This design was run with modified .lib files in place of the original ASAP7 PDK's. Gate delays, capacitances and power were changed (see the excerpt below), so these are not the results of the original ASAP7. The PDK's .lef, .gds and wire RC files are unchanged.

===== src/rtl/sync_fifo_pkg.sv =====
// Shared constants and types for the single-clock FIFO.
// Default geometry and the pointer-plus-toggle bundle layout.
package sync_fifo_pkg;

  localparam int DEF_DEPTH = 16;
  localparam int DEF_WIDTH = 8;
  localparam int DEF_PTR_ADDR = $clog2(DEF_DEPTH);

  // Toggle sits above the index so a plain +1 carries into it on wrap.
  typedef struct packed {
    logic                    toggle;
    logic [DEF_PTR_ADDR-1:0] addr;
  } ptr_t;

endpackage


===== src/rtl/sync_fifo_mem.sv =====
// DEPTH x WIDTH storage, one sync write port, one sync read port.
// Ports: clk, clr (async, clears rdata only), we/waddr/wdata, re/raddr/rdata.
module sync_fifo_mem #(
  parameter int DEPTH = 16,
  parameter int WIDTH = 8,
  parameter int AW    = $clog2(DEPTH)
) (
  input  logic             clk,
  input  logic             clr,
  input  logic             we,
  input  logic [AW-1:0]    waddr,
  input  logic [WIDTH-1:0] wdata,
  input  logic             re,
  input  logic [AW-1:0]    raddr,
  output logic [WIDTH-1:0] rdata
);

  logic [WIDTH-1:0] mem [DEPTH];

  // Storage is never cleared.
  always_ff @(posedge clk) begin
    if (we) begin
      mem[waddr] <= wdata;
    end
  end

  always_ff @(posedge clk or posedge clr) begin
    if (clr) begin
      rdata <= '0;
    end else if (re) begin
      rdata <= mem[raddr];
    end
  end

endmodule


===== src/rtl/sync_fifo.sv =====
// Single-clock FIFO with registered read data and error flags.
// Ports: clk_i, clr_i, wr_en_i, wdata_i, rd_en_i, rdata_o, full_o,
//   empty_o, wr_error_o, rd_error_o. With SYNC_FIFO_DEBUG_EN defined:
//   wr_ptr, rd_ptr, wr_toggle_f, rd_toggle_f.
module sync_fifo
  import sync_fifo_pkg::*;
#(
  parameter int DEPTH    = DEF_DEPTH,
  parameter int WIDTH    = DEF_WIDTH,
  parameter int PTR_ADDR = $clog2(DEPTH)
) (
  input  logic                clk_i,
  input  logic                clr_i,
  input  logic                wr_en_i,
  input  logic [WIDTH-1:0]    wdata_i,
  input  logic                rd_en_i,
  output logic [WIDTH-1:0]    rdata_o,
  output logic                full_o,
  output logic                empty_o,
  output logic                wr_error_o,
  output logic                rd_error_o
`ifdef SYNC_FIFO_DEBUG_EN
  ,
  output logic [PTR_ADDR-1:0] wr_ptr,
  output logic [PTR_ADDR-1:0] rd_ptr,
  output logic                wr_toggle_f,
  output logic                rd_toggle_f
`endif
);

`ifndef SYNC_FIFO_DEBUG_EN
  logic [PTR_ADDR-1:0] wr_ptr;
  logic [PTR_ADDR-1:0] rd_ptr;
  logic                wr_toggle_f;
  logic                rd_toggle_f;
`endif

  typedef struct packed {
    logic                toggle;
    logic [PTR_ADDR-1:0] addr;
  } fifo_ptr_t;

  localparam logic [PTR_ADDR:0] PTR_ONE = 1;

  fifo_ptr_t wr_nxt;
  fifo_ptr_t rd_nxt;
  logic      same_addr;
  logic      do_wr;
  logic      do_rd;

  assign same_addr = (wr_ptr == rd_ptr);
  assign empty_o   = same_addr && (wr_toggle_f == rd_toggle_f);
  assign full_o    = same_addr && (wr_toggle_f != rd_toggle_f);

  assign do_wr = wr_en_i && !full_o;
  assign do_rd = rd_en_i && !empty_o;

  // Carry out of the index flips the toggle on DEPTH-1 -> 0.
  assign wr_nxt = fifo_ptr_t'({wr_toggle_f, wr_ptr} + PTR_ONE);
  assign rd_nxt = fifo_ptr_t'({rd_toggle_f, rd_ptr} + PTR_ONE);

  always_ff @(posedge clk_i or posedge clr_i) begin
    if (clr_i) begin
      wr_ptr      <= '0;
      rd_ptr      <= '0;
      wr_toggle_f <= 1'b0;
      rd_toggle_f <= 1'b0;
      wr_error_o  <= 1'b0;
      rd_error_o  <= 1'b0;
    end else begin
      if (do_wr) begin
        wr_ptr      <= wr_nxt.addr;
        wr_toggle_f <= wr_nxt.toggle;
      end
      if (do_rd) begin
        rd_ptr      <= rd_nxt.addr;
        rd_toggle_f <= rd_nxt.toggle;
      end
      wr_error_o <= wr_en_i && full_o;
      rd_error_o <= rd_en_i && empty_o;
    end
  end

  // A write and a read never hit the same slot in one cycle:
  // that would need the FIFO to be both not-full and not-empty
  // with equal indices, which the toggle rules out.
  sync_fifo_mem #(
    .DEPTH(DEPTH),
    .WIDTH(WIDTH),
    .AW   (PTR_ADDR)
  ) u_mem (
    .clk  (clk_i),
    .clr  (clr_i),
    .we   (do_wr),
    .waddr(wr_ptr),
    .wdata(wdata_i),
    .re   (do_rd),
    .raddr(rd_ptr),
    .rdata(rdata_o)
  );

endmodule


===== config.mk =====
export PLATFORM = asap7
export DESIGN_NAME = sync_fifo
export DESIGN_NICKNAME = d
export VERILOG_FILES = /design/src/rtl/sync_fifo_pkg.sv /design/src/rtl/sync_fifo_mem.sv /design/src/rtl/sync_fifo.sv
export SDC_FILE = /design/constraint.sdc
export NUM_CORES = 1
export LEC_CHECK = 0
export BUFFER_PORTS_ARGS = -buffer_cell BUFx2_ASAP7_75t_R
export CAP_MARGIN = 20
export CORE_ASPECT_RATIO = 0.75
export CORE_MARGIN = 2.5
export CORE_UTILIZATION = 25
export CORNER = TC
export CTS_CLUSTER_DIAMETER = 8
export CTS_CLUSTER_SIZE = 12
export DETAILED_ROUTE_END_ITERATION = 7
export PLACE_DENSITY = 0.47
export SLEW_MARGIN = 5
export SYNTH_ARGS = -nofsm -noshare
export SYNTH_HDL_FRONTEND = slang
export SYNTH_SLANG_ARGS = --single-unit
export TC_NLDM_LIB_FILES = /design/modified/asap7sc7p5t_AO_RVT_TT_nldm_211120.lib /design/modified/asap7sc7p5t_INVBUF_RVT_TT_nldm_220122.lib /design/modified/asap7sc7p5t_OA_RVT_TT_nldm_211120.lib /design/modified/asap7sc7p5t_SIMPLE_RVT_TT_nldm_211120.lib /design/modified/asap7sc7p5t_SEQ_RVT_TT_nldm_220123.lib

===== constraint.sdc =====
# times in ps, capacitances in fF
create_clock -name clk_i -period 1203 [get_ports clk_i]
set_input_delay 240.6 -clock clk_i [delete_from_list [all_inputs] [get_ports clk_i]]
set_output_delay 240.6 -clock clk_i [all_outputs]
set_load 1 [all_outputs]

===== asap7_excerpts/config.mk =====
# Some lines of asap7/config.mk
# A value set with ?= is a default, which the design's own settings replace.
export DONT_USE_CELLS          = *x1p*_ASAP7* *xp*_ASAP7*
export DONT_USE_CELLS          += SDF* ICG*
export IO_PLACER_H             ?= M4
export IO_PLACER_V             ?= M5
export MIN_ROUTING_LAYER       ?= M2
export MIN_CLK_ROUTING_LAYER   ?= M4
export MAX_ROUTING_LAYER       ?= M7

===== asap7_excerpts/tech.lef =====
# Some lines of asap7/lef/asap7_tech_1x_201209.lef
LAYER M1
  TYPE ROUTING ;
  DIRECTION VERTICAL ;
  PITCH 0.036 ;
  WIDTH 0.018 ;
END M1
LAYER M2
  TYPE ROUTING ;
  DIRECTION HORIZONTAL ;
  WIDTH 0.018 ;
  PITCH 0.045 0.036 ;
END M2
LAYER M3
  TYPE ROUTING ;
  DIRECTION VERTICAL ;
  PITCH 0.036 ;
  WIDTH 0.018 ;
END M3
LAYER M4
  TYPE ROUTING ;
  DIRECTION HORIZONTAL ;
  PITCH 0.048 ;
  WIDTH 0.024 ;
END M4
LAYER M5
  TYPE ROUTING ;
  DIRECTION VERTICAL ;
  PITCH 0.048 ;
  WIDTH 0.024 ;
END M5
LAYER M6
  TYPE ROUTING ;
  DIRECTION HORIZONTAL ;
  PITCH 0.064 ;
  WIDTH 0.032 ;
END M6
LAYER M7
  TYPE ROUTING ;
  DIRECTION VERTICAL ;
  PITCH 0.064 ;
  WIDTH 0.032 ;
  TYPE ROUTING ;
  DIRECTION VERTICAL ;
END M7
# Some lines of asap7/lef/asap7sc7p5t_28_R_1x_220121a.lef
SITE asap7sc7p5t
  CLASS CORE ;
  SIZE 0.054 BY 0.270 ;
END asap7sc7p5t

===== asap7_excerpts/setRC.tcl =====
# Some lines of asap7/setRC.tcl
# Resistance in kohm and capacitance in fF, per um of wire. Final timing uses extracted values instead.
set_layer_rc -layer M2 -resistance 4.62311E-02 -capacitance 1.84542E-01
set_layer_rc -layer M3 -resistance 3.63251E-02 -capacitance 1.53955E-01
set_layer_rc -layer M4 -resistance 2.03083E-02 -capacitance 1.89434E-01
set_layer_rc -layer M5 -resistance 1.93005E-02 -capacitance 1.71593E-01
set_layer_rc -layer M6 -resistance 1.18619E-02 -capacitance 1.76146E-01
set_layer_rc -layer M7 -resistance 1.25311E-02 -capacitance 1.47030E-01
set_wire_rc -signal -resistance 3.23151E-02 -capacitance 1.73323E-01
set_wire_rc -clock -resistance 5.13971E-02 -capacitance 1.44549E-01

===== asap7_excerpts/modified/cells.lib =====
/* modified .lib: these are not the original PDK's values */
/* Excerpt of the modified library that the flow read. Cells: for some kinds of gate, the type with
   the most instances after synthesis (run 1). Some cells of the worst setup path after layout (run
   1) are included. Delay tables are given for some arcs of that path, cut to the rows and columns
   near its slews and loads. Where several tables fit an arc's edges, the slowest sets its delay;
   tables that set no delay on this path are left out. Further tables are examples, with their first
   few index points only. All files have the units and conditions of the first. Everything else is
   left out. */
/* /design/modified/asap7sc7p5t_AO_RVT_TT_nldm_211120.lib (modified) */
library (asap7sc7p5t_AO_RVT_TT_nldm_211120) {
  delay_model : table_lookup;
  capacitive_load_unit (1,ff);
  leakage_power_unit : "1pW";
  time_unit : "1ps";
  voltage_unit : "1V";
  nom_voltage : 0.7;
  lu_table_template (delay_template_7x7_x1) {
    variable_1 : input_net_transition;
    variable_2 : total_output_net_capacitance;
  }
  power_lut_template (power_template_7x7_x1) {
    variable_1 : input_transition_time;
    variable_2 : total_output_net_capacitance;
  }
  cell (AO21x1_ASAP7_75t_R) {
    area : 0.08748;
    leakage_power () {
      value : 154.093;
    }
    pin (Y) {
      direction : output;
      function : "(A1 * A2) + (B)";
      timing () {
        related_pin : "A1";
        timing_sense : positive_unate;
        timing_type : combinational;
        cell_rise (delay_template_7x7_x1) {
          index_1 ("5, 10, 20");
          index_2 ("0.72, 1.44");
          values ( \
            "16.9968, 20.3328", \
            "18.1262, 21.4606", \
            "20.2007, 23.5387" \
          );
        }
      }
      internal_power () {
        related_pin : "B";
        when : "(!A1 * !A2)";
        rise_power (power_template_7x7_x1) {
          index_1 ("5, 10, 20");
          index_2 ("0.72, 1.44");
          values ( \
            "0.082879, 0.0862033", \
            "0.0794678, 0.0826043", \
            "0.0761255, 0.078769" \
          );
        }
      }
    }
    pin (A1) {
      direction : input;
      capacitance : 0.544905;
    }
    pin (A2) {
      direction : input;
      capacitance : 0.55862;
    }
    pin (B) {
      direction : input;
      capacitance : 0.559322;
    }
  }
}
/* /design/modified/asap7sc7p5t_INVBUF_RVT_TT_nldm_220122.lib (modified) */
library (asap7sc7p5t_INVBUF_RVT_TT_nldm_211120) {
  lu_table_template (delay_template_7x7_x1) {
    variable_1 : input_net_transition;
    variable_2 : total_output_net_capacitance;
  }
  cell (BUFx2_ASAP7_75t_R) {
    area : 0.0729;
    leakage_power () {
      value : 208.732;
    }
    pin (Y) {
      direction : output;
      function : "A";
      timing () {
        related_pin : "A";
        timing_sense : positive_unate;
        timing_type : combinational;
        cell_rise (delay_template_7x7_x1) {
          index_1 ("40, 80, 160");
          index_2 ("1.44, 2.88");
          values ( \
            "34.2601, 38.4896", \
            "43.3696, 47.7251", \
            "55.366, 60.1026" \
          );
        }
      }
    }
    pin (A) {
      direction : input;
      capacitance : 0.577021;
    }
  }
  cell (INVx1_ASAP7_75t_R) {
    area : 0.04374;
    leakage_power () {
      value : 99.2481;
    }
    pin (Y) {
      direction : output;
      function : "!A";
    }
    pin (A) {
      direction : input;
      capacitance : 0.657124;
    }
  }
  cell (INVx2_ASAP7_75t_R) {
    area : 0.05832;
    pin (Y) {
      direction : output;
      function : "!A";
      timing () {
        related_pin : "A";
        timing_sense : negative_unate;
        timing_type : combinational;
        cell_rise (delay_template_7x7_x1) {
          index_1 ("80, 160, 320");
          index_2 ("1.44, 2.88");
          values ( \
            "26.0324, 35.4154", \
            "35.1347, 48.081", \
            "47.7992, 65.6848" \
          );
        }
      }
    }
    pin (A) {
      direction : input;
      capacitance : 1.26438;
    }
  }
}
/* /design/modified/asap7sc7p5t_OA_RVT_TT_nldm_211120.lib (modified) */
library (asap7sc7p5t_OA_RVT_TT_nldm_211120) {
  lu_table_template (delay_template_7x7_x1) {
    variable_1 : input_net_transition;
    variable_2 : total_output_net_capacitance;
  }
  cell (OA211x2_ASAP7_75t_R) {
    area : 0.11664;
    leakage_power () {
      value : 258.267;
    }
    pin (Y) {
      direction : output;
      function : "(A1 * B * C) + (A2 * B * C)";
      timing () {
        related_pin : "A1";
        timing_sense : positive_unate;
        timing_type : combinational;
        cell_rise (delay_template_7x7_x1) {
          index_1 ("5, 10");
          index_2 ("1.44, 2.88, 5.76");
          values ( \
            "38.2923, 44.3864, 54.561", \
            "40.3433, 46.4449, 56.6075" \
          );
        }
      }
    }
    pin (A1) {
      direction : input;
      capacitance : 0.590591;
    }
    pin (A2) {
      direction : input;
      capacitance : 0.625459;
    }
    pin (B) {
      direction : input;
      capacitance : 0.476513;
    }
    pin (C) {
      direction : input;
      capacitance : 0.489389;
    }
  }
}
/* /design/modified/asap7sc7p5t_SIMPLE_RVT_TT_nldm_211120.lib (modified) */
library (asap7sc7p5t_SIMPLE_RVT_TT_nldm_211120) {
  lu_table_template (delay_template_7x7_x1) {
    variable_1 : input_net_transition;
    variable_2 : total_output_net_capacitance;
  }
  power_lut_template (power_template_7x7_x1) {
    variable_1 : input_transition_time;
    variable_2 : total_output_net_capacitance;
  }
  cell (AND2x2_ASAP7_75t_R) {
    area : 0.08748;
    leakage_power () {
      value : 274.108;
    }
    pin (Y) {
      direction : output;
      function : "(A * B)";
      timing () {
        related_pin : "A";
        timing_sense : positive_unate;
        timing_type : combinational;
        cell_rise (delay_template_7x7_x1) {
          index_1 ("5, 10, 20");
          index_2 ("1.44, 2.88, 5.76");
          values ( \
            "19.033, 22.5426, 28.6403", \
            "20.2194, 23.7184, 29.8396", \
            "22.4805, 25.9736, 32.0792" \
          );
        }
      }
    }
    pin (A) {
      direction : input;
      capacitance : 0.473659;
    }
    pin (B) {
      direction : input;
      capacitance : 0.515796;
    }
  }
  cell (NAND2x1_ASAP7_75t_R) {
    area : 0.08748;
    leakage_power () {
      value : 181.559;
    }
    pin (Y) {
      direction : output;
      function : "(!A) + (!B)";
      timing () {
        related_pin : "A";
        timing_sense : negative_unate;
        timing_type : combinational;
        cell_rise (delay_template_7x7_x1) {
          index_1 ("5, 10, 20");
          index_2 ("0.72, 1.44, 2.88");
          values ( \
            "15.4619, 19.8785, 28.493", \
            "18.0178, 22.5795, 31.1651", \
            "23.4685, 27.9442, 36.6363" \
          );
        }
      }
    }
    pin (A) {
      direction : input;
      capacitance : 1.21793;
    }
    pin (B) {
      direction : input;
      capacitance : 1.21811;
    }
  }
  cell (NOR2x1_ASAP7_75t_R) {
    area : 0.08748;
    leakage_power () {
      value : 130.48;
    }
    pin (Y) {
      direction : output;
      function : "(!A * !B)";
      timing () {
        related_pin : "A";
        timing_sense : negative_unate;
        timing_type : combinational;
        cell_rise (delay_template_7x7_x1) {
          index_1 ("5, 10, 20");
          index_2 ("0.72, 1.44, 2.88");
          values ( \
            "12.2499, 15.953, 23.2483", \
            "14.2345, 17.9669, 25.3", \
            "17.3855, 21.5386, 28.9111" \
          );
        }
      }
      internal_power () {
        related_pin : "B";
        rise_power (power_template_7x7_x1) {
          index_1 ("5, 10");
          index_2 ("0.72, 1.44, 2.88");
          values ( \
            "0.161938, 0.165111, 0.167392", \
            "0.156803, 0.161687, 0.163042" \
          );
        }
      }
    }
    pin (A) {
      direction : input;
      capacitance : 0.951292;
    }
    pin (B) {
      direction : input;
      capacitance : 0.966321;
    }
  }
  cell (OR2x2_ASAP7_75t_R) {
    area : 0.08748;
    leakage_power () {
      value : 310.885;
    }
    pin (Y) {
      direction : output;
      function : "(A) + (B)";
    }
    pin (A) {
      direction : input;
      capacitance : 0.623262;
    }
    pin (B) {
      direction : input;
      capacitance : 0.64054;
    }
  }
  cell (OR5x1_ASAP7_75t_R) {
    area : 0.11664;
    pin (Y) {
      direction : output;
      function : "(A) + (B) + (C) + (D) + (E)";
      timing () {
        related_pin : "D";
        timing_sense : positive_unate;
        timing_type : combinational;
        cell_fall (delay_template_7x7_x1) {
          index_1 ("40, 80");
          index_2 ("11.52, 23.04, 46.08");
          values ( \
            "120.472, 168.534, 262.862", \
            "127.945, 176.067, 270.383" \
          );
        }
      }
    }
    pin (A) {
      direction : input;
      capacitance : 0.635493;
    }
    pin (B) {
      direction : input;
      capacitance : 0.57769;
    }
    pin (C) {
      direction : input;
      capacitance : 0.575647;
    }
    pin (D) {
      direction : input;
      capacitance : 0.576422;
    }
    pin (E) {
      direction : input;
      capacitance : 0.622311;
    }
  }
  cell (TIEHIx1_ASAP7_75t_R) {
    area : 0.04374;
    leakage_power () {
      value : 1.02589;
    }
    pin (H) {
      direction : output;
      function : "1";
    }
  }
  cell (XNOR2x2_ASAP7_75t_R) {
    area : 0.16038;
    leakage_power () {
      value : 463.613;
    }
    pin (Y) {
      direction : output;
      function : "(A * B) + (!A * !B)";
    }
    pin (A) {
      direction : input;
      capacitance : 0.885116;
    }
    pin (B) {
      direction : input;
      capacitance : 0.855717;
    }
  }
  cell (XOR2x1_ASAP7_75t_R) {
    area : 0.17496;
    pin (Y) {
      direction : output;
      function : "(A * !B) + (!A * B)";
      timing () {
        related_pin : "A";
        timing_sense : positive_unate;
        timing_type : combinational;
        when : "!B";
        cell_fall (delay_template_7x7_x1) {
          index_1 ("80, 160, 320");
          index_2 ("0.72, 1.44, 2.88");
          values ( \
            "64.3956, 68.056, 74.0779", \
            "81.1663, 85.1527, 91.5958", \
            "105.837, 110.385, 117.389" \
          );
        }
      }
    }
    pin (A) {
      direction : input;
      capacitance : 1.38229;
    }
    pin (B) {
      direction : input;
      capacitance : 1.38555;
    }
  }
}
/* /design/modified/asap7sc7p5t_SEQ_RVT_TT_nldm_220123.lib (modified) */
library (asap7sc7p5t_SEQ_RVT_TT_nldm_220123) {
  lu_table_template (delay_template_7x7) {
    variable_1 : input_net_transition;
    variable_2 : total_output_net_capacitance;
  }
  power_lut_template (passive_power_template_7x1) {
    variable_1 : input_transition_time;
  }
  cell (DFFASRHQNx1_ASAP7_75t_R) {
    area : 0.37908;
    pin (QN) {
      direction : output;
      function : "IQN";
      timing () {
        related_pin : "CLK";
        timing_sense : non_unate;
        timing_type : rising_edge;
        cell_fall (delay_template_7x7) {
          index_1 ("5, 10, 20, 40");
          index_2 ("11.52, 23.04, 46.08");
          values ( \
            "121.689, 167.834, 257.184", \
            "123.753, 169.893, 259.239", \
            "127.757, 173.898, 263.246", \
            "134.525, 180.63, 269.925" \
          );
        }
      }
    }
    pin (CLK) {
      direction : input;
      capacitance : 0.379577;
    }
    pin (D) {
      direction : input;
      capacitance : 0.460577;
    }
    pin (RESETN) {
      direction : input;
      capacitance : 0.606628;
    }
    pin (SETN) {
      direction : input;
      capacitance : 0.885149;
    }
    ff (IQN,IQNN) {
      clear : "!SETN";
      clocked_on : "CLK";
      next_state : "!D";
      preset : "!RESETN";
    }
  }
  cell (DFFHQNx1_ASAP7_75t_R) {
    area : 0.2916;
    leakage_power () {
      value : 236.629;
    }
    pin (QN) {
      direction : output;
      function : "IQN";
    }
    pin (CLK) {
      direction : input;
      capacitance : 0.389284;
      internal_power () {
        when : "(!D * !QN)";
        fall_power (passive_power_template_7x1) {
          index_1 ("5, 10");
          values ( \
            "0.298395, 0.296611" \
          );
        }
      }
    }
    pin (D) {
      direction : input;
      capacitance : 0.458234;
    }
    ff (IQN,IQNN) {
      clocked_on : "CLK";
      next_state : "!D";
    }
  }
}

# results with the modified .lib
# Use of the excerpt's cells after synthesis (run 1)
[synth_cell_usage] cell="AO21x1" count=164 area_um2=14.347
[synth_cell_usage] cell="DFFHQNx1" count=128 area_um2=37.325
[synth_cell_usage] cell="NOR2x1" count=122 area_um2=10.673
[synth_cell_usage] cell="AND2x2" count=63 area_um2=5.511
[synth_cell_usage] cell="BUFx2" count=37 area_um2=2.697
[synth_cell_usage] cell="INVx1" count=22 area_um2=0.962
[synth_cell_usage] cell="DFFASRHQNx1" count=20 area_um2=7.582
[synth_cell_usage] cell="NAND2x1" count=18 area_um2=1.575
[synth_cell_usage] cell="OR2x2" count=12 area_um2=1.050
[synth_cell_usage] cell="OA211x2" count=10 area_um2=1.166
[synth_cell_usage] cell="XNOR2x2" count=9 area_um2=1.443
[synth_cell_usage] cell="XOR2x1" count=2 area_um2=0.350
[synth_cell_usage] cell="OR5x1" count=1 area_um2=0.117
[synth_cell_usage] cell="INVx2" count=1 area_um2=0.058
[synth_cell_usage] cell="TIEHIx1" count=1 area_um2=0.044
[synth_cell_usage] cell="other types (19)" count=128 area_um2=17.729
[synth_cell_usage] cell="all cells" count=738 area_um2=102.629

# Slew, load and delay along the final worst setup path (run 1)
# Extracted parasitics: loads include the wires, and delays are computed at the effective capacitance, not at the whole load.
[layout_path_start] path_type="reg2out" launch_clk_at_ps=102.0
[layout_arcs] cell="DFFASRHQNx1" arc="CLK->QN" edges="rise->fall" wire_delay_in_ps=0.0 input_transition_ps=15.2 fanout=14 output_load_fF=13.35 cell_delay_ps=131.6
[layout_arcs] cell="XOR2x1" arc="A->Y" edges="fall->fall" wire_delay_in_ps=3.4 input_transition_ps=131.3 fanout=1 output_load_fF=0.66 cell_delay_ps=74.8
[layout_arcs] cell="OR5x1" arc="D->Y" edges="fall->fall" wire_delay_in_ps=0.0 input_transition_ps=48.0 fanout=19 output_load_fF=18.63 cell_delay_ps=148.7
[layout_arcs] cell="INVx2" arc="A->Y" edges="fall->rise" wire_delay_in_ps=1.8 input_transition_ps=182.3 fanout=2 output_load_fF=1.22 cell_delay_ps=34.8
[layout_arcs] cell="BUFx2" arc="A->Y" edges="rise->rise" wire_delay_in_ps=0.1 input_transition_ps=42.9 fanout=1 output_load_fF=1.41 cell_delay_ps=34.8
[layout_path_end] arrival_time_ps=532.2 required_ps=962.4 slack_ps=430.2

# results with the modified .lib
==> results of run 1 <==
==> worst max-delay path by stage <==
stage                     slack [ps]  cells after the start  endpoint      start
final                            430                      4    full_o  wr_ptr[1]
after global routing             410                      5    full_o  rd_ptr[0]
after CTS                        425                      5    full_o  rd_ptr[0]
after detailed placement         538                      5    full_o  rd_ptr[0]
after global placement           538                      5    full_o  rd_ptr[0]
after floorplan                  652                      5    full_o  wr_ptr[3]
==> placed cells by master, fill, tap and decap left out, types with 3 or more instances in the layout <==
cell type,n
INVx3,6
AO22x1,11
OA21x2,10
DFFHQNx1,128
XNOR2x2,9
AND2x2,63
AOI22x1,11
AO21x2,14
BUFx10,4
OR2x2,12
DFFASRHQNx1,20
AO21x1,164
OA211x2,10
NOR3x1,8
OA31x2,8
AOI21x1,5
AND3x1,10
TIEHIx1,20
NOR2x1,122
BUFx2,24
XOR2x2,5
INVx1,21
BUFx4f,3
AND5x2,8
NAND2x1,18
BUFx16f,16
AND4x1,6
==> cell usage after synthesis, drive strengths merged, types with 8 or more instances <==
cell type,n,area (µm²)
AO21,178,15.8
NAND2,18,1.57
XNOR2,11,1.79
DFFASRHQN,20,7.58
DFFHQN,128,37.3
AND3,10,0.875
NOR2,122,10.7
BUF,60,5.44
NOR3,8,1.28
OA21,10,1.02
INV,23,1.02
AOI22,11,1.60
AND2,63,5.51
AND5,10,2.57
OA31,8,1.75
OR2,12,1.05
AO22,11,1.44
OA211,10,1.17
==> cell type report <==
cell class / count / area share, %
Inverter: 23 / 0.947
Clock buffer: 25 / 5.91
Tap cell: 128 / 3.37
Clock inverter: 7 / 0.460
Multi-Input combinational cell: 506 / 46.2
Tie cell: 20 / 0.789
Timing Repair Buffer: 26 / 1.80
Sequential cell: 148 / 40.5
==> registers in the layout, summed over array words and instances, names as in the netlist <==
name         flops
rd_error_o       1
rd_ptr           4
rd_toggle_f      1
u_mem.mem      128
u_mem.rdata      8
wr_error_o       1
wr_ptr           4
wr_toggle_f      1
==> cells by family after synthesis <==
logic type             after synthesis
AND/OR/NAND/NOR                    255
AO/OA/AOI/OAI                      233
flip-flops                         148
buffers and inverters               83
XOR/XNOR                            18
other                                1
==> critical path, stage by stage, from the launching register on <==
cell and delay, ps:
DFFASRHQNx1 132, XOR2x1 75, OR5x1 149, INVx2 35
BUFx2 35
==> layer usage <==
layer | vias to the layer above | GRT usage (%) | part of all wire (%)
M1 | 2466 | - | -
M7 | - | 0 | 0
M6 | 0 | 0 | 0
M4 | 27 | 1.45 | 4.9
M3 | 182 | 6.45 | 40
M2 | 3605 | 11.5 | 54
M5 | 0 | 0.781 | 1.3
==> power breakdown <==
group / total, mW / switching, mW / leakage, nW / internal [mW]
Sequential: 0.208 / 0.0594 / 34.0 / 0.148
Combinational: 0.329 / 0.163 / 64.0 / 0.166
Clock: 0.125 / 0.0620 / 16.5 / 0.0633
==> results.sh, run 1 <==
export IMPL_power_mw=0.662
export IMPL_tns_ps=0
export IMPL_r2r_end="wr_toggle_f"
export IMPL_slew_headroom_pct=23.8
export IMPL_wl_per_cell_um=2.43
export IMPL_path_clk_slew_ps=15
export IMPL_hpwl_um=1320
export IMPL_nFillCells=1740
export IMPL_vias_per_cell=7.11
export IMPL_tightest_slew_ps=244
export IMPL_hp_start="wr_toggle_f"
export IMPL_rr_worst_depth=4
export IMPL_crit_arrival_ps=532
export IMPL_cts_sinks=148
export IMPL_ant_nets=0
export IMPL_rsz0062_at_grt="false"
export IMPL_wl_m2_um=1160
export IMPL_final_max_slew_viol_count=0
export IMPL_leakage_nw=115
export IMPL_die_w_um=28.4
export IMPL_path_class="flop to primary output"
export IMPL_cts_tree="built"
export IMPL_grt_util_all_layers_pct=4.11
export IMPL_m3_length_um=850
export IMPL_layout_worst_path_cycle_share_pct=64.2
export IMPL_syn_inst=738
export IMPL_skew_ps=8.45
export IMPL_dieArea_um2=640
export IMPL_async_flop_share_pct=13.5
export IMPL_grt_max_degree=69
export IMPL_cp_end_kind="primary output"
export IMPL_synth_fa_ha_area_share_pct=0
export IMPL_firstDrtPassIters=2
export IMPL_min_to="wr_toggle_f"
export IMPL_drv_cap=0
export IMPL_cts_hold_buf=0
export IMPL_cts_buffers=17
export IMPL_r2r_start="wr_ptr[1]"
export IMPL_synth_cell_types=34
export IMPL_die_h_um=22.5
export IMPL_place_ws_ps=538
export IMPL_rows=64
export IMPL_setup_ws_ps=430
export IMPL_initialDrtViolationCount=100
export IMPL_place_inst=851
export IMPL_outcome="complete, no violations"
export IMPL_cts_setup_buffers=0
export IMPL_min_path_type="flop to flop"
export IMPL_post_cts_resized=0
export IMPL_htree_levels=4
export IMPL_synth_simple_area_share_pct=24.3
export IMPL_seq_area_um2=44.9
export IMPL_nNetsFinal=754
export IMPL_ir_drop_mv=1.34
export IMPL_ys_seq_area_share_pct=43.8
export IMPL_synth_seq_cells=148
export IMPL_grt_pass1_wl_um=3220
export IMPL_drive_above_1_share_pct=26.5
export IMPL_max_freq_mhz=1290
export IMPL_yosys_warnings=1
export IMPL_min_path_cells=1
export IMPL_utilization_pct=27.5
export IMPL_synth_comb_area_leader="simple AND/OR/NAND/NOR gates"
export IMPL_synth_flop_cell="DFFHQNx1"
export IMPL_syn_cell_area_um2=103
export IMPL_p_per_area_nw_per_um2=5970
export IMPL_drc=0
export IMPL_portBuffers=23
export IMPL_grt_ovfl_total=0
export IMPL_clk_latency_ps=103
export IMPL_rrSetupSlack_ps=572
export IMPL_area_delta_synth_final_pct=8.00
export IMPL_vias=6280
export IMPL_startpoint_type="flop"
export IMPL_multi_input_area_um2=51.2
export IMPL_clk_path_buf_depth=2
export IMPL_n_antenna_cell=0
export IMPL_dr_wl_m4_um=104
export IMPL_grt_pass1_vias=5471
export IMPL_cp_max_fo=19
export IMPL_synthXorXnorAreaFrac_pct=2.87
export IMPL_ios=24
export IMPL_routed_wl_um=2140
export IMPL_finalCriticalPeriod_ps=773
export IMPL_hold_viol=0
export IMPL_synth_compound_area_share_pct=22.7
export IMPL_placed_cell_area_um2=104
export IMPL_required_ps=962
export IMPL_gp_congestion=0.512
export IMPL_root_buffer="BUFx8"
export IMPL_initial_utilization_pct=25.5
export IMPL_finish_instance_area_um2=111
export IMPL_syn_area_per_cell_um2=0.139
export IMPL_final_cells=883
export IMPL_fin_hold_ws_ps=82.4
export IMPL_coreArea_um2=403
export IMPL_setup_violations=0
Note: power is estimated with default switching activity, not from simulation.
==> run 2, diff against run 1 <==
==> constraint.sdc (replaced) <==
# times in ps, capacitances in fF
create_clock -name clk_i -period 740 [get_ports clk_i]
set_input_delay 148 -clock clk_i [delete_from_list [all_inputs] [get_ports clk_i]]
set_output_delay 148 -clock clk_i [all_outputs]
set_load 1 [all_outputs]
# results with the modified .lib
==> run 2 against run 1 <==
Sequential cell count stayed put. Wire length increased by 1.4%. Final cell count is 0.34% higher. Sequential power grew 61%. First-iteration DRC count up 31%. Final area rose by 0.29%. Setup slack lost 300 ps. Critical path type unchanged. Critical endpoint unchanged. Largest cell class unchanged.
==> results.sh, run 2 (synthesis gave the netlist of run 1 again) <==
export IMPL_leakage_nw=115
export IMPL_tightest_slew_ps=233
export IMPL_clk_path_buf_depth=2
export IMPL_seqPwrFrac_pct=31.1
export IMPL_cts_setup_buffers=0
export IMPL_path_clk_slew_ps=15
export IMPL_coreArea_um2=403
export IMPL_ir_drop_mv=2.32
export IMPL_ant_nets=0
export IMPL_rows=64
export IMPL_htree_levels=4
export IMPL_clk_latency_ps=105
export IMPL_outcome="complete, no violations"
export IMPL_nFillCells=1715
export IMPL_utilization_pct=27.6
export IMPL_wl_per_cell_um=2.45
export IMPL_firstDrtPassIters=3
export IMPL_rr_worst_depth=6
export IMPL_n_antenna_cell=0
export IMPL_cts_tree="built"
export IMPL_final_max_slew_viol_count=0
export IMPL_initial_utilization_pct=25.5
export IMPL_cp_end_kind="primary output"
export IMPL_largestRegisters="u_mem.mem (128), u_mem.rdata (8)"
export IMPL_slew_headroom_pct=27.1
export IMPL_nNetsFinal=758
export IMPL_combPwrFrac_pct=50.1
export IMPL_vias_per_cell=7.05
export IMPL_vias=6250
export IMPL_hpwl_um=1370
export IMPL_drive_above_1_share_pct=26.8
export IMPL_p_int_mw=0.616
export IMPL_grt_pass1_vias=5562
export IMPL_largest_reg_flops=128
export IMPL_dieArea_um2=640
export IMPL_die_h_um=22.5
export IMPL_swShare_pct=42.8
export IMPL_drc=0
export IMPL_max_freq_mhz=1640
export IMPL_place_inst=855
export IMPL_p_clk_share_pct=18.8
export IMPL_finalCriticalPeriod_ps=611
export IMPL_setup_violations=0
export IMPL_power_switching_mw=0.460
export IMPL_regMostFlops="u_mem.mem"
export IMPL_placed_cell_area_um2=104
export IMPL_layout_worst_path_cycle_share_pct=82.5
export IMPL_grt_util_all_layers_pct=4.17
export IMPL_portBuffers=23
export IMPL_grt_max_degree=42
export IMPL_crit_arrival_ps=463
export IMPL_area_delta_synth_final_pct=8.31
export IMPL_root_buffer="BUFx8"
export IMPL_final_common_cell="AO21x1"
export IMPL_grt_ovfl_total=0
export IMPL_die_w_um=28.4
export IMPL_cp_max_fo=14
export IMPL_post_cts_resized=0
export IMPL_final_cells=886
export IMPL_min_path_type="primary input to flop"
export IMPL_required_ps=592
export IMPL_p_per_area_nw_per_um2=9690
export IMPL_m3_length_um=882
export IMPL_dr_wl_m4_um=113
export IMPL_grt_pass1_wl_um=3270
export IMPL_cts_buffers=17
export IMPL_min_path_cells=2
export IMPL_hold_viol=0
export IMPL_skew_ps=9.62
export IMPL_gp_congestion=0.513
export IMPL_initialDrtViolationCount=131
export IMPL_path_class="flop to primary output"
export IMPL_power_mw=1.08
export IMPL_finish_instance_area_um2=111
export IMPL_wl_m2_um=1150
export IMPL_startpoint_type="flop"
export IMPL_rsz0062_at_grt="false"
export IMPL_drv_cap=0
export IMPL_routed_wl_um=2170
export IMPL_cts_hold_buf=0
export IMPL_cts_sinks=148
export IMPL_place_ws_ps=199
export IMPL_fin_hold_ws_ps=69.3
export IMPL_ios=24
export IMPL_tns_ps=0
export IMPL_setup_ws_ps=129
export IMPL_final_cell_mix="AO21x1 (164), DFFHQNx1 (128), NOR2x1 (122)"
run 2: changes by cell type in the layout (fill, tap and decap cells not counted), sizes merged:
cell	delta
BUF	+5
INV	-2
run 2: metal layers:
metal | part of all wire (%) | GRT usage [%]
M7 | 0 | 0
M6 | 0 | 0
M5 | 1.5 | 0.962
M4 | 5.2 | 1.47
M3 | 41 | 6.76
M2 | 53 | 11.3
run 2: final cells by class:
type	instances	area (µm²)	share of cell area, %
timing repair buffer	30	2.35	2.11
clock buffer	26	6.69	6.02
multi-input combinational	506	51.2	46.1
clock inverter	5	0.335	0.302
tap	128	3.73	3.36
tie	20	0.875	0.787
sequential	148	44.9	40.4
inverter	23	1.05	0.944
run 2: power by group through the flow:
stage               Clock, mW  Sequential [mW]  Combinational (mW)
floorplan                   0            0.322               0.494
global placement            0            0.340               0.542
detailed placement          0            0.339               0.542
CTS                     0.206            0.336               0.545
global route            0.215            0.344               0.573
finish                  0.202            0.335               0.539
run 2: worst max-delay path: stages (launching register included):
cell         delay [ps]
DFFASRHQNx1         129
XOR2x2               80
OR5x1                92
INVx2                26
BUFx2                31
run 2: worst paths after layout:
| path | startpoint | end | slack, ps |
|---|---|---|---|
| min reg2reg | wr_toggle_f | wr_toggle_f | 81 |
| max reg2reg | wr_ptr[0] | u_mem.mem[8][3] | 194 |
| min in group asynchronous | clr_i | wr_ptr[3] | 97 |
| min | rd_en_i | rd_error_o | 69 |
| max | wr_ptr[0] | full_o | 129 |
| max in group asynchronous | clr_i | u_mem.rdata[1] | 589 |
==> run 3, diff against run 2 <==
--- a/config.mk
+++ b/config.mk
@@ -14,7 +14,7 @@
 export CTS_CLUSTER_DIAMETER = 8
 export CTS_CLUSTER_SIZE = 12
 export DETAILED_ROUTE_END_ITERATION = 7
-export PLACE_DENSITY = 0.47
+export PLACE_DENSITY = 0.49
 export SLEW_MARGIN = 5
 export SYNTH_ARGS = -nofsm -noshare
 export SYNTH_HDL_FRONTEND = slang
==> constraint.sdc (replaced) <==
# times in ps, capacitances in fF
create_clock -name clk_i -period 550 [get_ports clk_i]
set_input_delay 110 -clock clk_i [delete_from_list [all_inputs] [get_ports clk_i]]
set_output_delay 110 -clock clk_i [all_outputs]
set_load 1 [all_outputs]
# results with the modified .lib
==> run 3 against run 2 <==
Via count hardly changed. First-iteration DRC count shrank 21%. Wire length shrank 1.2%. Hold slack worse by 39 ps. Sequential share of layout area down 0.13 points. Power rose by 35%. Combinational power is 38% higher. Clock power grew 34%. Final area is 0.31% higher. Die area is the same. Final cell count up 0.68%. Largest power group unchanged.
==> results.sh, run 3 (synthesis gave the netlist of run 1 again) <==
export IMPL_outcome="complete, no violations"
export IMPL_regMostFlops="u_mem.mem"
export IMPL_path_clk_slew_ps=15
export IMPL_path_class="flop to primary output"
export IMPL_vias_per_cell=7.01
export IMPL_crit_arrival_ps=419
export IMPL_nNetsFinal=763
export IMPL_htree_levels=4
export IMPL_utilization_pct=27.7
export IMPL_finalCriticalPeriod_ps=529
export IMPL_grt_max_degree=54
export IMPL_die_h_um=22.5
export IMPL_firstDrtPassIters=2
export IMPL_ant_nets=0
export IMPL_cpMaxStageDelayCell="DFFASRHQNx1"
export IMPL_wl_per_cell_um=2.41
export IMPL_seq_area_um2=44.9
export IMPL_grt_ovfl_total=0
export IMPL_leakage_nw=116
export IMPL_ir_drop_mv=3.54
export IMPL_layout_worst_path_cycle_share_pct=96.1
export IMPL_n_antenna_cell=0
export IMPL_hold_viol=0
export IMPL_max_freq_mhz=1890
export IMPL_rows=64
export IMPL_final_max_slew_viol_count=0
export IMPL_clk_latency_ps=105
export IMPL_initialDrtViolationCount=103
export IMPL_clk_path_buf_depth=2
export IMPL_routed_wl_um=2150
export IMPL_tns_ps=0
export IMPL_cp_end_kind="primary output"
export IMPL_dieArea_um2=640
export IMPL_area_delta_synth_final_pct=8.65
export IMPL_ios=24
export IMPL_path_cells="XOR2x2 -> OR5x2 -> INVx2 -> BUFx2"
export IMPL_tightest_slew_ps=225
export IMPL_skew_ps=8.35
export IMPL_root_buffer="BUFx8"
export IMPL_fin_hold_ws_ps=30.1
export IMPL_hpwl_um=1360
export IMPL_largestRegisters="u_mem.mem (128), u_mem.rdata (8)"
export IMPL_grt_pass1_vias=5543
export IMPL_setup_violations=0
export IMPL_nFillCells=1746
export IMPL_initial_utilization_pct=25.5
export IMPL_final_common_cell="AO21x1"
export IMPL_max_stage_delay_ps=100
export IMPL_final_cell_mix="AO21x1 (164), DFFHQNx1 (128), NOR2x1 (122)"
export IMPL_cts_buffers=17
export IMPL_slew_headroom_pct=29.8
export IMPL_cts_setup_buffers=0
export IMPL_rsz0062_at_grt="false"
export IMPL_min_path_type="primary input to flop"
export IMPL_p_per_area_nw_per_um2=13000
export IMPL_die_w_um=28.4
export IMPL_portBuffers=23
export IMPL_required_ps=440
export IMPL_vias=6249
export IMPL_drv_cap=0
export IMPL_largest_reg_flops=128
export IMPL_drive_above_1_share_pct=27.5
export IMPL_drc=0
export IMPL_grt_util_all_layers_pct=4.12
export IMPL_startpoint_type="flop"
export IMPL_cts_tree="built"
export IMPL_cts_sinks=148
export IMPL_cp_max_fo=7
export IMPL_coreArea_um2=403
export IMPL_multi_input_area_um2=51.2
export IMPL_grt_pass1_wl_um=3240
export IMPL_gp_congestion=0.513
-- run 3: metrics by stage --
step / area, µm² / cells / power [mW] / setup WS (ps)
CTS: 111 / 892 / 1.47 / 6.15
global placement: 105 / 860 / 1.19 / 70.6
global route: 112 / 892 / 1.53 / 3.48
floorplan: 103 / 757 / 1.10 / 129
finish: 112 / 892 / 1.45 / 21.4
detailed placement: 105 / 860 / 1.19 / 60.6
-- run 3: where the power goes --
part	internal (mW)	switching, mW
clock	0.135	0.137
sequential	0.324	0.114
combinational	0.368	0.374
-- run 3: repair_timing --
action	in CTS	in global routing
hold buffers	0	0
gates resized for setup	0	1
setup endpoints to repair	0	1
-- run 3: cell type report --
cell class / count / share of cell area (%)
timing repair buffer: 35 / 2.50
multi-input combinational: 506 / 45.9
sequential: 148 / 40.3
tie: 20 / 0.785
inverter: 23 / 0.941
clock inverter: 7 / 0.497
tap: 128 / 3.35
clock buffer: 25 / 5.71
-- run 3: final timing paths --
| path | startpoint | endpoint | slack (ps) | cells after the start |
|---|---|---|---|---|
| max in group asynchronous | clr_i | u_mem.rdata[5] | 446 | 2 |
| hold / removal | rd_en_i | rd_error_o | 30 | 2 |
| min in group asynchronous | clr_i | u_mem.rdata[4] | 54 | 2 |
| setup / recovery | wr_ptr[2] | full_o | 21 | 4 |
| hold reg to reg | wr_toggle_f | wr_toggle_f | 80 | 1 |
| setup reg to reg | wr_ptr[2] | u_mem.mem[8][1] | 71 | 7 |
-- run 3: critical path, delay by kind of cell (launching register included) --
kind / cells / cell delay [ps]
xor+xnor: 1 / 72
buf+inv: 2 / 51
flops: 1 / 100
simple gates: 1 / 92
-- run 3: per-layer routing --
metal	routed length, µm	vias up	GRT usage (%)
M7	0	-	0
M5	31	0	0.774
M4	106	22	1.71
M3	916	159	6.82
M6	0	0	0
M1	-	2483	-
M2	1090	3585	10.9
